## src/rtl/irrigation_scheduler.sv

```systemverilog
// irrigation_scheduler: round-robin shared-pump sequencer (prime, water, drain).
// Optional seven-segment area display enabled by defining IRRIG_SEG_EN.
module irrigation_scheduler #(
    parameter int unsigned NAREAS       = 4,
    parameter int unsigned PRIME_CYCLES = 2,
    parameter int unsigned WATER_CYCLES = 8
) (
    input  logic                      clk_2,
    input  logic                      reset,
    input  logic                      enable,
    input  logic [NAREAS-1:0]         req,
    output logic [NAREAS-1:0]         valve,
    output logic                      pump,
    output logic                      busy,
    output logic [$clog2(NAREAS)-1:0] area,
    output logic                      done,
    output logic [7:0]                SEG
);

    localparam int unsigned AW   = $clog2(NAREAS);
    localparam int unsigned MAXC = (PRIME_CYCLES > WATER_CYCLES) ? PRIME_CYCLES : WATER_CYCLES;
    localparam int unsigned CW   = $clog2(MAXC + 1);
    localparam logic [NAREAS-1:0] ONE_HOT0 = {{(NAREAS-1){1'b0}}, 1'b1};

    typedef enum logic [1:0] {
        IDLE  = 2'd0,
        PRIME = 2'd1,
        WATER = 2'd2,
        DRAIN = 2'd3
    } state_t;

    state_t            state, state_nxt;
    logic [CW-1:0]     cnt, cnt_nxt;
    logic [NAREAS-1:0] valve_nxt;
    logic              pump_nxt;
    logic              done_nxt;
    logic [AW-1:0]     area_nxt;
    logic [AW-1:0]     last, last_nxt;

    logic              pick_found;
    logic [AW-1:0]     pick_idx;
    logic [AW-1:0]     cand;
    logic              abort;

    // Round-robin search starting one above the last served area, with wrap
    always_comb begin
        pick_found = 1'b0;
        pick_idx   = '0;
        cand       = '0;
        for (int unsigned i = 1; i <= NAREAS; i++) begin
            cand = AW'((32'(last) + i) % NAREAS);
            if (!pick_found && req[cand]) begin
                pick_found = 1'b1;
                pick_idx   = cand;
            end
        end
    end

    assign abort = !enable || !req[area];

    // Next-state and next-output decode
    always_comb begin
        state_nxt = state;
        cnt_nxt   = cnt;
        valve_nxt = valve;
        pump_nxt  = 1'b0;
        done_nxt  = 1'b0;
        area_nxt  = area;
        last_nxt  = last;
        unique case (state)
            IDLE: begin
                if (enable && pick_found) begin
                    state_nxt = PRIME;
                    area_nxt  = pick_idx;
                    valve_nxt = ONE_HOT0 << pick_idx;
                    cnt_nxt   = '0;
                end
            end
            PRIME: begin
                // Abort wins over expiry here so an aborted grant never pulses the pump
                if (abort) begin
                    state_nxt = DRAIN;
                    done_nxt  = 1'b1;
                end else if (cnt == CW'(PRIME_CYCLES - 1)) begin
                    state_nxt = WATER;
                    cnt_nxt   = '0;
                    pump_nxt  = 1'b1;
                end else begin
                    cnt_nxt   = cnt + CW'(1);
                end
            end
            WATER: begin
                if (abort || (cnt == CW'(WATER_CYCLES - 1))) begin
                    state_nxt = DRAIN;
                    done_nxt  = 1'b1;
                end else begin
                    cnt_nxt   = cnt + CW'(1);
                    pump_nxt  = 1'b1;
                end
            end
            DRAIN: begin
                state_nxt = IDLE;
                valve_nxt = '0;
                last_nxt  = area;
            end
            default: state_nxt = IDLE;
        endcase
    end

    // State and registered outputs
    always_ff @(posedge clk_2) begin
        if (reset) begin
            state <= IDLE;
            cnt   <= '0;
            valve <= '0;
            pump  <= 1'b0;
            busy  <= 1'b0;
            done  <= 1'b0;
            area  <= '0;
            last  <= AW'(NAREAS - 1);
        end else begin
            state <= state_nxt;
            cnt   <= cnt_nxt;
            valve <= valve_nxt;
            pump  <= pump_nxt;
            busy  <= (state_nxt != IDLE);
            done  <= done_nxt;
            area  <= area_nxt;
            last  <= last_nxt;
        end
    end

`ifdef IRRIG_SEG_EN
    logic [7:0] seg_q;

    function automatic logic [7:0] seg_digit(input logic [AW-1:0] a);
        logic [7:0] s;
        s = 8'h00;
        case (32'(a))
            0:       s = 8'h3F;
            1:       s = 8'h06;
            2:       s = 8'h5B;
            3:       s = 8'h4F;
            default: s = 8'h00;
        endcase
        return s;
    endfunction

    // Display the granted area while busy, blank in IDLE; moves with valve
    always_ff @(posedge clk_2) begin
        if (reset) begin
            seg_q <= 8'h00;
        end else begin
            seg_q <= (state_nxt != IDLE) ? seg_digit(area_nxt) : 8'h00;
        end
    end

    assign SEG = seg_q;
`else
    assign SEG = 8'h00;
`endif

endmodule

```

## config.mk

```make
export PLATFORM = asap7
export DESIGN_NAME = irrigation_scheduler
export DESIGN_NICKNAME = d
export VERILOG_FILES = /design/src/rtl/irrigation_scheduler.sv
export SDC_FILE = /design/constraint.sdc
export NUM_CORES = 1
export LEC_CHECK = 0
export ABC_AREA = 0
export ABC_CLOCK_PERIOD_IN_PS = 195
export BUFFER_PORTS_ARGS = -buffer_cell BUFx4_ASAP7_75t_R
export CORE_MARGIN = 0.5
export CORE_UTILIZATION = 40
export CORNER = BC
export CTS_BUF_LIST = BUFx8_ASAP7_75t_R
export CTS_CLUSTER_SIZE = 25
export DETAILED_ROUTE_END_ITERATION = 16
export PLACE_DENSITY = 0.61
export SLEW_MARGIN = 10
export SYNTH_ARGS = -nofsm -noshare
export SYNTH_HDL_FRONTEND = slang
export SYNTH_SLANG_ARGS = --single-unit
```

## constraint.sdc

```tcl
# times in ps, capacitances in fF
create_clock -name clk_2 -period 195 [get_ports clk_2]
set_clock_uncertainty 20 [all_clocks]
set_input_delay 0 -clock clk_2 [delete_from_list [all_inputs] [get_ports clk_2]]
set_output_delay 0 -clock clk_2 [all_outputs]
set_load 1 [all_outputs]
```

==> results of run 1 <==
## registers in the layout (all words and copies together), names as in the netlist
register	flops
cnt	4
valve	4
area	2
last	2
state	2
busy	1
done	1
pump	1
## metal layers
layer | track usage [%] | wire length (um) | vias to the layer above | share of wire (%)
M5 | 2.481 | 8 | 0 | 2.8
M3 | 15.59 | 148 | 46 | 51
M4 | 2.502 | 14 | 16 | 4.8
M6 | 0 | 0 | 0 | 0
M2 | 14.83 | 119 | 675 | 41
M7 | 0 | 0 | - | 0
M1 | - | - | 518 | -
## final timing paths
check,start,end,depth (start not counted)
setup / recovery,cnt[1]$_SDFFE_PP0P_,cnt[2]$_SDFFE_PP0P_,5
hold / removal,enable,busy$_SDFF_PP0_,4
setup reg to reg,cnt[1]$_SDFFE_PP0P_,cnt[2]$_SDFFE_PP0P_,5
hold reg to reg,area[0]$_SDFFE_PP0P_,last[0]$_SDFFE_PP1P_,2
## worst reg2reg max path, delay by kind of cell, from the launching register on
family | cells | stage delay, ps
buf+inv | 1 | 13
simple gates | 2 | 59
flops | 1 | 49
compound gates | 2 | 45
## cell families after synthesis
group	after synthesis	synth area share [%]
buffers and inverters	36	13.02
AOI/OAI and AO/OA	35	24.53
other	1	0.2676
DFF	17	30.33
and+or+nand+nor	55	31.85
## layout make-up
class                           instances  area, um2  area share [%]
Clock buffer                            3     0.5249           2.618
Tap cell                               46      1.341           6.691
Sequential cell                        17      4.957           24.73
Multi-Input combinational cell         90      9.215           45.96
Timing Repair Buffer                   28      2.595           12.95
Inverter                               23      1.006           5.018
Clock inverter                          1    0.05832          0.2909
Tie cell                                8     0.3499           1.745
## cell usage in the layout, fill, tap and decap left out
master,n
OA211x2_ASAP7_75t_R,6
AO32x1_ASAP7_75t_R,1
AO221x2_ASAP7_75t_R,1
AOI221x1_ASAP7_75t_R,1
AND3x1_ASAP7_75t_R,6
TIELOx1_ASAP7_75t_R,8
NAND2x1_ASAP7_75t_R,12
AOI21x1_ASAP7_75t_R,2
NOR3x2_ASAP7_75t_R,1
OA22x2_ASAP7_75t_R,2
AO21x1_ASAP7_75t_R,9
OR4x1_ASAP7_75t_R,1
DFFHQNx1_ASAP7_75t_R,17
OR3x1_ASAP7_75t_R,6
OAI21x1_ASAP7_75t_R,1
AO221x1_ASAP7_75t_R,1
OR3x2_ASAP7_75t_R,1
BUFx4_ASAP7_75t_R,15
OR4x2_ASAP7_75t_R,1
NAND3x1_ASAP7_75t_R,1
INVx2_ASAP7_75t_R,1
BUFx8_ASAP7_75t_R,3
AND5x1_ASAP7_75t_R,1
AND4x1_ASAP7_75t_R,2
AOI22x1_ASAP7_75t_R,1
BUFx3_ASAP7_75t_R,8
AND2x2_ASAP7_75t_R,14
INVx1_ASAP7_75t_R,23
OA21x2_ASAP7_75t_R,7
BUFx2_ASAP7_75t_R,5
AO22x1_ASAP7_75t_R,3
NOR2x1_ASAP7_75t_R,9
## synth_stat cells, drive strengths merged (2+ instances only)
cell,n
AO22,3
OR4,2
NOR2,9
DFFHQN,17
INV,23
OA211,6
AO221,2
AOI21,2
OA22,2
AND2,14
NAND2,12
OR3,7
AND4,2
BUF,13
AND3,6
AO21,9
OA21,7
## metrics by stage
step                hold WS [ps]  total power [mW]
finish                     2.652            0.4006
global placement           7.341            0.2828
detailed placement         7.108            0.2835
CTS                        2.411            0.4029
floorplan                  2.734            0.2629
global route               3.839            0.4129
## power breakdown
part	switching, mW	internal, mW	total [mW]
combinational	0.0622	0.0624	0.125
clock	0.0475	0.0714	0.119
sequential	0.00861	0.148	0.157
total	0.118	0.282	0.401
==> qor.json, run 1 <==
{
  "outcome": {"value": "completed"},
  "post_synth_num_cell_types": {"value": 30},
  "clock-sinks": {"value": 17},
  "rsz0062_at_grt": {"value": "false"},
  "period_share": {"value": 96.28, "unit": "%"},
  "crit_chain": {"value": "INVx1, OR4x2, AO21x1, OA211x2, OR3x2"},
  "cts_made_buffers": {"value": 3},
  "ys_top_cells_by_area": {"value": "DFFHQNx1_ASAP7_75t_R 30%, AND2x2_ASAP7_75t_R 7.5%, NAND2x1_ASAP7_75t_R 6.4%, INVx1_ASAP7_75t_R 6.2%, AO21x1_ASAP7_75t_R 4.8%"},
  "worstSetupEndpointType": {"value": "register"},
  "ys_async_sr_fraction": {"value": 0, "unit": "%"},
  "critical_path_class": {"value": "reg -> reg"},
  "start_kind": {"value": "register"},
  "io-pin-count": {"value": 24},
  "relSlewSlack": {"value": 84.54, "unit": "%"},
  "critPathArrivalTime": {"value": 200, "unit": "ps"},
  "detail_route.first_pass.iterations": {"value": 2},
  "diode_insertion_count_for_antenna_repair": {"value": 0},
  "placed_cells": {"value": 207},
  "report.final.hold_viol_count": {"value": 0},
  "average_vias_per_placed_instance": {"value": 5.810},
  "rrSetupSlack": {"value": 7, "unit": "ps"},
  "layout-drive-gt1-share": {"value": 38.24, "unit": "%"},
  "crit_path_max_incr_delay": {"value": 49, "unit": "ps"},
  "grt_first_pass_wirelength": {"value": 475, "unit": "um"},
  "tritoncts": {"value": "built"},
  "clk_pin_slew_worst_paths": {"value": 11, "unit": "ps"},
  "ys_seq_elements": {"value": 17},
  "postLayoutCellArea": {"value": 20.05, "unit": "um2"},
  "floorplan.die_area": {"value": 54.64, "unit": "um2"},
  "core_area": {"value": 39.23, "unit": "um2"},
  "largest_fanout_on_the_critical_path": {"value": 5},
  "utilization": {"value": 51.10, "unit": "%"},
  "maxSlewViolCount": {"value": 0},
  "maxCapViolCount": {"value": 0},
  "cpLargestDelayFamily": {"value": "simple AND/OR/NAND/NOR gates"},
  "worst_hold_path_type": {"value": "in -> reg"},
  "setup_viol": {"value": 0},
  "gpl.final_weighted_congestion": {"value": 0.4920},
  "post-cts-setup-buffers": {"value": 0},
  "placement.setup.worst_slack": {"value": 3.122, "unit": "ps"},
  "ys_seq_area_share": {"value": 30.33, "unit": "%"},
  "total_congestion_overflow": {"value": 0},
  "final-instance-count-excl-fill": {"value": 216},
  "final_period_minus_worst_setup_slack": {"value": 187.8, "unit": "ps"},
  "placed_instance_area": {"value": 19.10, "unit": "um2"},
  "timing_worst_slew_pin_value": {"value": 49.46, "unit": "ps"},
  "cts.htree.levels": {"value": 1},
  "peakVddDrop": {"value": 0.004890, "unit": "V"},
  "quantity_of_gates_resized_following_cts": {"value": 0},
  "via_count": {"value": 1255},
  "critical_path_buf_inv_count": {"value": 1},
  "crit_path_top_delay_cell": {"value": "DFFHQNx1_ASAP7_75t_R"},
  "wl_per_cell": {"value": 1.343, "unit": "um"},
  "worst_skew_pair.late_latency": {"value": 34, "unit": "ps"},
  "synth_top_area_cell": {"value": "DFFHQNx1_ASAP7_75t_R"},
  "layout.filler_cells": {"value": 241},
  "row_count": {"value": 23},
  "tns": {"value": 0, "unit": "ps"},
  "grt_start_max_net_pins": {"value": 11},
  "detailedPlacementHpwl": {"value": 232.4, "unit": "um"},
  "achievable-frequency": {"value": 5.326, "unit": "GHz"},
  "initial_utilization": {"value": 41.66, "unit": "%"},
  "drc": {"value": 0},
  "synthToLayoutAreaGrowth": {"value": 22.66, "unit": "%"},
  "cell_at_the_root_of_the_clock_tree": {"value": "BUFx8_ASAP7_75t_R"},
  "total_detailed_routing_wirelength": {"value": 290, "unit": "um"},
  "postSynthCellCount": {"value": 144},
  "fp.dieH": {"value": 7.392, "unit": "um"},
  "design.final.nets": {"value": 178},
  "die_w": {"value": 7.392, "unit": "um"},
  "io_buffer_count": {"value": 15},
  "total_standard_cell_area_after_synthesis": {"value": 16.34, "unit": "um2"},
  "power_per_cell_area": {"value": 19980, "unit": "nW/um2"},
  "globalRouteTotalUtil": {"value": 7.310, "unit": "%"},
  "cts_hold_buffers": {"value": 5},
  "setup_ws": {"value": 7.245, "unit": "ps"},
  "clock_path_buffers": {"value": 2},
  "ant_nets": {"value": 0},
  "grt_pass1_vias": {"value": 1176},
  "dominant_synthesized_flop_cell": {"value": "DFFHQNx1_ASAP7_75t_R"},
  "power_leakage": {"value": 12.74, "unit": "nW"},
  "synth-warning-count": {"value": 1},
  "yosys.area.top_type_share": {"value": 30.33, "unit": "%"},
  "avgSynthCellArea": {"value": 0.1135, "unit": "um2"},
  "critical_path_required": {"value": 207, "unit": "ps"},
  "detail_route.iter0.violations": {"value": 32}
}
(Power assumes the default switching activity.)
==> inputs of run 2 (changes only) <==
Settings changed: CORE_ASPECT_RATIO set to 1.2.
==> run 2 against run 1 <==
  * First-iteration DRC count shrank 19%
  * Register-to-register slack is essentially flat
  * Global-route usage shrank 0.47 points
  * Final cell count grew 1.4%
  * Via count shrank 3.3%
  * Critical path depth is the same
  * Sequential share of layout area shrank 0.072 points
  * Count of clock-buffer cells in the layout is the same
  * Non-clock buffer count shrank 1
  * Fmax is essentially flat
  * Setup slack is essentially flat
  * Combinational power is essentially flat
==> qor.json, run 2 (same netlist as run 1, synthesis figures left out) <==
{
  "tritoncts": {"value": "built"},
  "postLayoutCellArea": {"value": 20.11, "unit": "um2", "change": "+0.29%"},
  "detailedPlacementHpwl": {"value": 220.9, "unit": "um", "change": "-4.9%"},
  "critical_path_class": {"value": "reg -> reg"},
  "detail_route.first_pass.iterations": {"value": 2, "change": "unchanged"},
  "maxCapViolCount": {"value": 0, "change": "unchanged"},
  "tns": {"value": 0, "unit": "ps", "change": "unchanged"},
  "clock_path_buffers": {"value": 2, "change": "unchanged"},
  "period_share": {"value": 96.27, "unit": "%", "change": "about the same"},
  "outcome": {"value": "completed"},
  "wl_per_cell": {"value": 1.265, "unit": "um", "change": "-5.8%"},
  "die_w": {"value": 6.835, "unit": "um", "change": "-7.5%"},
  "setup_viol": {"value": 0, "change": "unchanged"},
  "fin_worst_hold_slack": {"value": 2.200, "unit": "ps", "change": "-0.4514 ps"},
  "row_count": {"value": 25, "change": "+8.7%"},
  "average_vias_per_placed_instance": {"value": 5.539, "change": "-4.7%"},
  "critical_path_required": {"value": 207, "unit": "ps", "change": "about the same"},
  "power_leakage": {"value": 12.62, "unit": "nW", "change": "-0.97%"},
  "cts_made_buffers": {"value": 3, "change": "unchanged"},
  "maxSlewViolCount": {"value": 0, "change": "unchanged"},
  "cell_at_the_root_of_the_clock_tree": {"value": "BUFx8_ASAP7_75t_R"},
  "peakVddDrop": {"value": 0.008740, "unit": "V", "change": "+79%"},
  "synthToLayoutAreaGrowth": {"value": 23.02, "unit": "%"},
  "io-pin-count": {"value": 24, "change": "unchanged"},
  "via_count": {"value": 1213, "change": "-3.3%"},
  "final_period_minus_worst_setup_slack": {"value": 187.7, "unit": "ps", "change": "-0.02314 ps"},
  "rsz0062_at_grt": {"value": "false"},
  "detail_route.iter0.violations": {"value": 26, "change": "-19%"},
  "layout.filler_cells": {"value": 222, "change": "-7.9%"},
  "relSlewSlack": {"value": 84.84, "unit": "%", "change": "+0.30 points"},
  "total_detailed_routing_wirelength": {"value": 277, "unit": "um", "change": "-4.5%"},
  "grt_first_pass_wirelength": {"value": 472, "unit": "um", "change": "-0.63%"},
  "total_congestion_overflow": {"value": 0, "change": "unchanged"},
  "grt_pass1_vias": {"value": 1188, "change": "+1.0%"},
  "power_per_cell_area": {"value": 20130, "unit": "nW/um2", "change": "+0.73%"},
  "critPathArrivalTime": {"value": 200, "unit": "ps", "change": "about the same"},
  "layout.cells.most_common": {"value": "INVx1_ASAP7_75t_R"},
  "post-cts-setup-buffers": {"value": 0, "change": "unchanged"},
  "report.final.hold_viol_count": {"value": 0, "change": "unchanged"},
  "layout-drive-gt1-share": {"value": 37.87, "unit": "%", "change": "-0.37 points"},
  "drc": {"value": 0, "change": "unchanged"},
  "placed_instance_area": {"value": 19.13, "unit": "um2", "change": "+0.15%"},
  "worstSetupEndpointType": {"value": "register"},
  "core_area": {"value": 39.00, "unit": "um2", "change": "-0.59%"},
  "clock-sinks": {"value": 17, "change": "unchanged"},
  "io_buffer_count": {"value": 15, "change": "unchanged"},
  "floorplan.die_area": {"value": 54.69, "unit": "um2", "change": "about the same"},
  "worst_hold_path_type": {"value": "in -> reg"},
  "ant_nets": {"value": 0, "change": "unchanged"},
  "fp.dieH": {"value": 8.002, "unit": "um", "change": "+8.3%"},
  "timing_worst_slew_pin_value": {"value": 48.50, "unit": "ps", "change": "-0.9593 ps"},
  "grt_start_max_net_pins": {"value": 12, "change": "+1"},
  "design.final.nets": {"value": 177, "change": "-0.56%"},
  "mostFrequentLayoutCells": {"value": "23 x INVx1_ASAP7_75t_R, 17 x DFFHQNx1_ASAP7_75t_R, 15 x BUFx4_ASAP7_75t_R"},
  "clk_pin_slew_worst_paths": {"value": 11, "unit": "ps", "change": "about the same"},
  "worst_skew_pair.late_latency": {"value": 34, "unit": "ps", "change": "about the same"},
  "diode_insertion_count_for_antenna_repair": {"value": 0, "change": "unchanged"},
  "cts.htree.levels": {"value": 1, "change": "unchanged"},
  "largest_fanout_on_the_critical_path": {"value": 5, "change": "unchanged"},
  "power": {"value": 404.7, "unit": "uW", "change": "+1.0%"},
  "largestRegisters": {"value": "cnt: 4 flops, valve: 4 flops"},
  "initial_utilization": {"value": 41.91, "unit": "%", "change": "+0.25 points"},
  "globalRouteTotalUtil": {"value": 6.844, "unit": "%", "change": "-0.47 points"},
  "gpl.final_weighted_congestion": {"value": 0.4856, "change": "-1.3%"},
  "start_kind": {"value": "register"},
  "achievable-frequency": {"value": 5.327, "unit": "GHz", "change": "about the same"}
}
-- run 2: layout make-up --
class	instances	area (um2)	share of cell area (%)
repair buffers	27	2.508	12.47
well taps	50	1.458	7.252
clock buffers	3	0.5249	2.611
clock inverters	1	0.08748	0.4351
inverters	23	1.006	5.004
tie cells	8	0.3499	1.740
flip-flops and latches	17	4.957	24.66
multi-input cells	90	9.215	45.83
-- run 2: power by group --
group	internal, mW	switching (mW)	leakage [nW]	total (mW)
combinational	0.0624	0.0612	9.40	0.124
sequential	0.148	0.00870	2.70	0.157
clock	0.0729	0.0511	0.522	0.124
-- run 2: final timing paths --
check,startpoint,endpoint,depth (start not counted),slack (ps)
max,cnt[2]$_SDFFE_PP0P_,cnt[2]$_SDFFE_PP0P_,5,7
max reg2reg,cnt[2]$_SDFFE_PP0P_,cnt[2]$_SDFFE_PP0P_,5,7
min,enable,busy$_SDFF_PP0_,4,2
min reg2reg,area[0]$_SDFFE_PP0P_,last[0]$_SDFFE_PP1P_,2,28
-- run 2: repair_timing --
action / CTS / global route
hold buffers: 5 / 0
resized for setup: 0 / 0
hold endpoints to repair: 12 / 0
-- run 2: worst max-delay path: stages (launching register included) --
cell	delay, ps
DFFHQNx1_ASAP7_75t_R	52
INVx1_ASAP7_75t_R	9
OR4x2_ASAP7_75t_R	36
AO21x1_ASAP7_75t_R	19
OA211x2_ASAP7_75t_R	26
OR3x2_ASAP7_75t_R	24
-- run 2: layer usage --
metal / wire length, um / share of wire (%) / vias up / global-route usage, %
M7: 0 / 0 / - / 0
M6: 0 / 0 / 0 / 0
M5: 6 / 2.2 / 0 / 2.460
M4: 19 / 6.9 / 13 / 1.862
M3: 149 / 54 / 61 / 13.91
M2: 102 / 37 / 623 / 14.90
M1: - / - / 516 / -
-- run 2: through the flow --
step,setup slack (ps),cells,utilization [%]
5_1_grt,2.067,219,51.55
4_1_cts,7.141,219,51.55
6_report,7.268,219,51.55
3_5_place_dp,3.070,210,49.05
3_3_place_gp,5.245,210,49.05
2_1_floorplan,2.692,151,-
==> inputs of run 3 (changes only) <==
Settings changed: ABC_AREA 0 to 1, ABC_CLOCK_PERIOD_IN_PS 195 to not set, CTS_CLUSTER_DIAMETER set to 20, PLACE_DENSITY 0.61 to 0.6.
==> run 3 against run 2 <==
  * The flow now finishes with violations (setup timing)
  * Synthesized cell count is 28% higher
  * Critical path depth is 7 higher
  * Sequential power is 38% higher
  * Hold slack better by 7.2 ps
  * Utilization is 5.7 points higher
  * Clock power is 6% lower
  * Setup slack worse by 29 ps
  * Global-route usage is 0.90 points higher
==> qor.json, run 3 <==
{
  "fp.dieH": {"value": 8.878, "unit": "um", "change": "+11%"},
  "ys_seq_area_share": {"value": 23.96, "unit": "%", "change": "-6.4 points"},
  "period_share": {"value": 111.2, "unit": "%", "change": "+15 points"},
  "setup_viol": {"value": 12, "change": "+12"},
  "relSlewSlack": {"value": 87.67, "unit": "%", "change": "+2.8 points"},
  "start_kind": {"value": "register"},
  "achievable-frequency": {"value": 4.613, "unit": "GHz", "change": "-13%"},
  "clock_path_buffers": {"value": 2, "change": "unchanged"},
  "dominant_synthesized_flop_cell": {"value": "DFFHQNx1_ASAP7_75t_R"},
  "grt_first_pass_wirelength": {"value": 667, "unit": "um", "change": "+41%"},
  "largestRegisters": {"value": "cnt: 4 flops, valve: 4 flops"},
  "synthToLayoutAreaGrowth": {"value": 40.38, "unit": "%"},
  "postLayoutCellArea": {"value": 29.04, "unit": "um2", "change": "+44%"},
  "synth-warning-count": {"value": 1, "change": "unchanged"},
  "groute.layer.m3.usage": {"value": 18.12, "unit": "%", "change": "+4.2 points"},
  "via_count": {"value": 1544, "change": "+27%"},
  "ys_top_cells_by_area": {"value": "DFFHQNx1_ASAP7_75t_R 24%, NAND2x1_ASAP7_75t_R 13%, NOR2x1_ASAP7_75t_R 9.7%, NOR2x2_ASAP7_75t_R 7.0%, AOI21x1_ASAP7_75t_R 6.8%"},
  "row_count": {"value": 29, "change": "+16%"},
  "total_congestion_overflow": {"value": 0, "change": "unchanged"},
  "globalRoutem4Util": {"value": 1.429, "unit": "%", "change": "-0.43 points"},
  "design.final.nets": {"value": 254, "change": "+44%"},
  "drc": {"value": 0, "change": "unchanged"},
  "initial_utilization": {"value": 40.78, "unit": "%", "change": "-1.1 points"},
  "ant_nets": {"value": 0, "change": "unchanged"},
  "maxSlewViolCount": {"value": 0, "change": "unchanged"},
  "worst_hold_path_type": {"value": "in -> reg"},
  "core_area": {"value": 50.74, "unit": "um2", "change": "+30%"},
  "yosys.area.top_type_share": {"value": 23.96, "unit": "%", "change": "-6.4 points"},
  "rsz0062_at_grt": {"value": "true"},
  "layout-drive-gt1-share": {"value": 44.31, "unit": "%", "change": "+6.4 points"},
  "detail_route.first_pass.iterations": {"value": 2, "change": "unchanged"},
  "tns": {"value": -192.2, "unit": "ps", "change": "-192.2 ps"},
  "outcome": {"value": "finished with violations"},
  "final_period_minus_worst_setup_slack": {"value": 216.8, "unit": "ps", "change": "+29.06 ps"},
  "average_vias_per_placed_instance": {"value": 5.079, "change": "-8.3%"},
  "worstSetupEndpointType": {"value": "register"},
  "cts_made_buffers": {"value": 3, "change": "unchanged"},
  "violations_in_the_final_reports": {"value": "setup timing"},
  "largest_fanout_on_the_critical_path": {"value": 6, "change": "+1"},
  "io-pin-count": {"value": 24, "change": "unchanged"},
  "cts.htree.levels": {"value": 1, "change": "unchanged"},
  "detail_route.iter0.violations": {"value": 9, "change": "-65%"},
  "maxCapViolCount": {"value": 0, "change": "unchanged"},
  "synth.cells.most_frequent": {"value": "30 x NAND2x1_ASAP7_75t_R, 28 x INVx1_ASAP7_75t_R, 23 x NOR2x1_ASAP7_75t_R, 17 x DFFHQNx1_ASAP7_75t_R, 12 x AOI21x1_ASAP7_75t_R"},
  "clock-sinks": {"value": 17, "change": "unchanged"},
  "placed_instance_area": {"value": 26.21, "unit": "um2", "change": "+37%"},
  "critPathArrivalTime": {"value": 223, "unit": "ps", "change": "+23 ps"},
  "rrSetupSlack": {"value": -22, "unit": "ps", "change": "-29 ps"},
  "avgSynthCellArea": {"value": 0.1118, "unit": "um2", "change": "-1.5%"},
  "total_standard_cell_area_after_synthesis": {"value": 20.69, "unit": "um2", "change": "+27%"},
  "power": {"value": 970.5, "unit": "uW", "change": "+140%"},
  "mostFrequentLayoutCells": {"value": "30 x BUFx3_ASAP7_75t_R, 28 x INVx1_ASAP7_75t_R, 22 x NAND2x1_ASAP7_75t_R"},
  "ys_async_sr_fraction": {"value": 0, "unit": "%", "change": "unchanged"},
  "wl_per_cell": {"value": 1.253, "unit": "um", "change": "-0.91%"},
  "utilization": {"value": 57.24, "unit": "%", "change": "+5.7 points"},
  "postSynthCellCount": {"value": 185, "change": "+28%"},
  "gpl.final_weighted_congestion": {"value": 0.4989, "change": "+2.7%"},
  "peakVddDrop": {"value": 0.006909, "unit": "V", "change": "-21%"},
  "critical_path_required": {"value": 201, "unit": "ps", "change": "-6 ps"},
  "synth_top_area_cell": {"value": "DFFHQNx1_ASAP7_75t_R"},
  "critical_path_class": {"value": "reg -> reg"},
  "global_route_track_usage_on_m2": {"value": 14.94, "unit": "%", "change": "+0.039 points"},
  "setup_ws": {"value": -21.80, "unit": "ps", "change": "-29.06 ps"},
  "ys_seq_elements": {"value": 17, "change": "unchanged"},
  "power_leakage": {"value": 20.37, "unit": "nW", "change": "+61%"},
  "post_synth_num_cell_types": {"value": 26, "change": "-13%"},
  "timing_worst_slew_pin_value": {"value": 39.47, "unit": "ps", "change": "-9.028 ps"},
  "io_buffer_count": {"value": 15, "change": "unchanged"},
  "busiest_metal_layer_after_global_routing": {"value": "M3"},
  "clk_pin_slew_worst_paths": {"value": 11, "unit": "ps", "change": "about the same"},
  "detailedPlacementHpwl": {"value": 312.7, "unit": "um", "change": "+42%"},
  "total_detailed_routing_wirelength": {"value": 381, "unit": "um", "change": "+38%"},
  "layout.cells.most_common": {"value": "BUFx3_ASAP7_75t_R"},
  "tritoncts": {"value": "built"},
  "cell_at_the_root_of_the_clock_tree": {"value": "BUFx8_ASAP7_75t_R"},
  "power_per_cell_area": {"value": 33420, "unit": "nW/um2", "change": "+66%"},
  "grt_start_max_net_pins": {"value": 10, "change": "-2"},
  "worst_skew_pair.late_latency": {"value": 34, "unit": "ps", "change": "about the same"},
  "globalRouteTotalUtil": {"value": 7.747, "unit": "%", "change": "+0.90 points"},
  "grt_pass1_vias": {"value": 1652, "change": "+39%"},
  "synthMostInstantiatedCell": {"value": "NAND2x1_ASAP7_75t_R"},
  "diode_insertion_count_for_antenna_repair": {"value": 0, "change": "unchanged"},
  "floorplan.die_area": {"value": 67.16, "unit": "um2", "change": "+23%"},
  "die_w": {"value": 7.565, "unit": "um", "change": "+11%"},
  "report.final.hold_viol_count": {"value": 0, "change": "unchanged"}
}
## run 3: path summary, 6_finish.rpt
check | from | endpoint | depth (start not counted)
max | last[0]$_SDFFE_PP1P_ | cnt[3]$_SDFFE_PP0P_ | 12
max reg2reg | last[0]$_SDFFE_PP1P_ | cnt[3]$_SDFFE_PP0P_ | 12
min reg2reg | valve[1]$_SDFFE_PP0P_ | valve[1]$_SDFFE_PP0P_ | 3
min | reset | busy$_SDFF_PP0_ | 6
## run 3: through the flow
stage          hold slack (ps)  instances  worst slack [ps]
6_report                 9.425        304            -21.80
5_1_grt                  10.81        304            -34.95
4_1_cts                  8.401        303            -21.41
3_5_place_dp            0.4950        285            -28.57
3_3_place_gp            0.1566        285            -26.70
2_1_floorplan           -5.924        192            -22.87
## run 3: repair_timing
item,CTS,global route
hold buffers,9,0
cloned,0,0
pin swaps,30,23
setup buffers,7,3
endpoints found under the hold margin,17,0
gates resized for setup,10,9
endpoints found under the setup margin,11,12
## run 3: per-layer routing
metal	share of wire, %	routed length, um	vias to the layer above
M7	0	0	-
M6	0	0	0
M5	2.6	10	0
M4	3.4	13	15
M3	57	219	46
M2	36	137	812
M1	-	-	671
## run 3: final cells by class
type	count	area (um2)
Clock inverter	1	0.04374
Sequential cell	17	4.957
Inverter	31	1.473
Tap cell	58	1.691
Timing Repair Buffer	61	5.949
Fill cell	293	21.70
Multi-Input combinational cell	125	14.06
Clock buffer	3	0.5249
Tie cell	8	0.3499
## run 3: power by group
part           total, mW  internal [mW]  switching (mW)  leakage (nW)
Sequential         0.217          0.194          0.0232          2.69
Combinational      0.637          0.300           0.336          17.2
Clock              0.116         0.0709          0.0455         0.473
## run 3: cell families after synthesis
logic type / after synthesis / synth area share (%)
AOI/OAI and AO/OA: 36 / 18.89
xor gates and xnor gates: 2 / 1.621
buffers and inverters: 42 / 12.19
DFF: 17 / 23.96
other: 1 / 0.2114
and+or+nand+nor: 87 / 43.13
## run 3: critical path, stage by stage, from the launching register on
cell	delay, ps
DFFHQNx1_ASAP7_75t_R	38
BUFx6f_ASAP7_75t_R	19
BUFx12f_ASAP7_75t_R	15
NAND2x2_ASAP7_75t_R	8
NAND2x2_ASAP7_75t_R	12
NOR2x2_ASAP7_75t_R	11
NAND2x2_ASAP7_75t_R	10
NAND2x2_ASAP7_75t_R	10
NAND2x2_ASAP7_75t_R	13
NOR2x2_ASAP7_75t_R	12
NOR2x2_ASAP7_75t_R	17
OAI21x1_ASAP7_75t_R	13
NOR2x2_ASAP7_75t_R	8
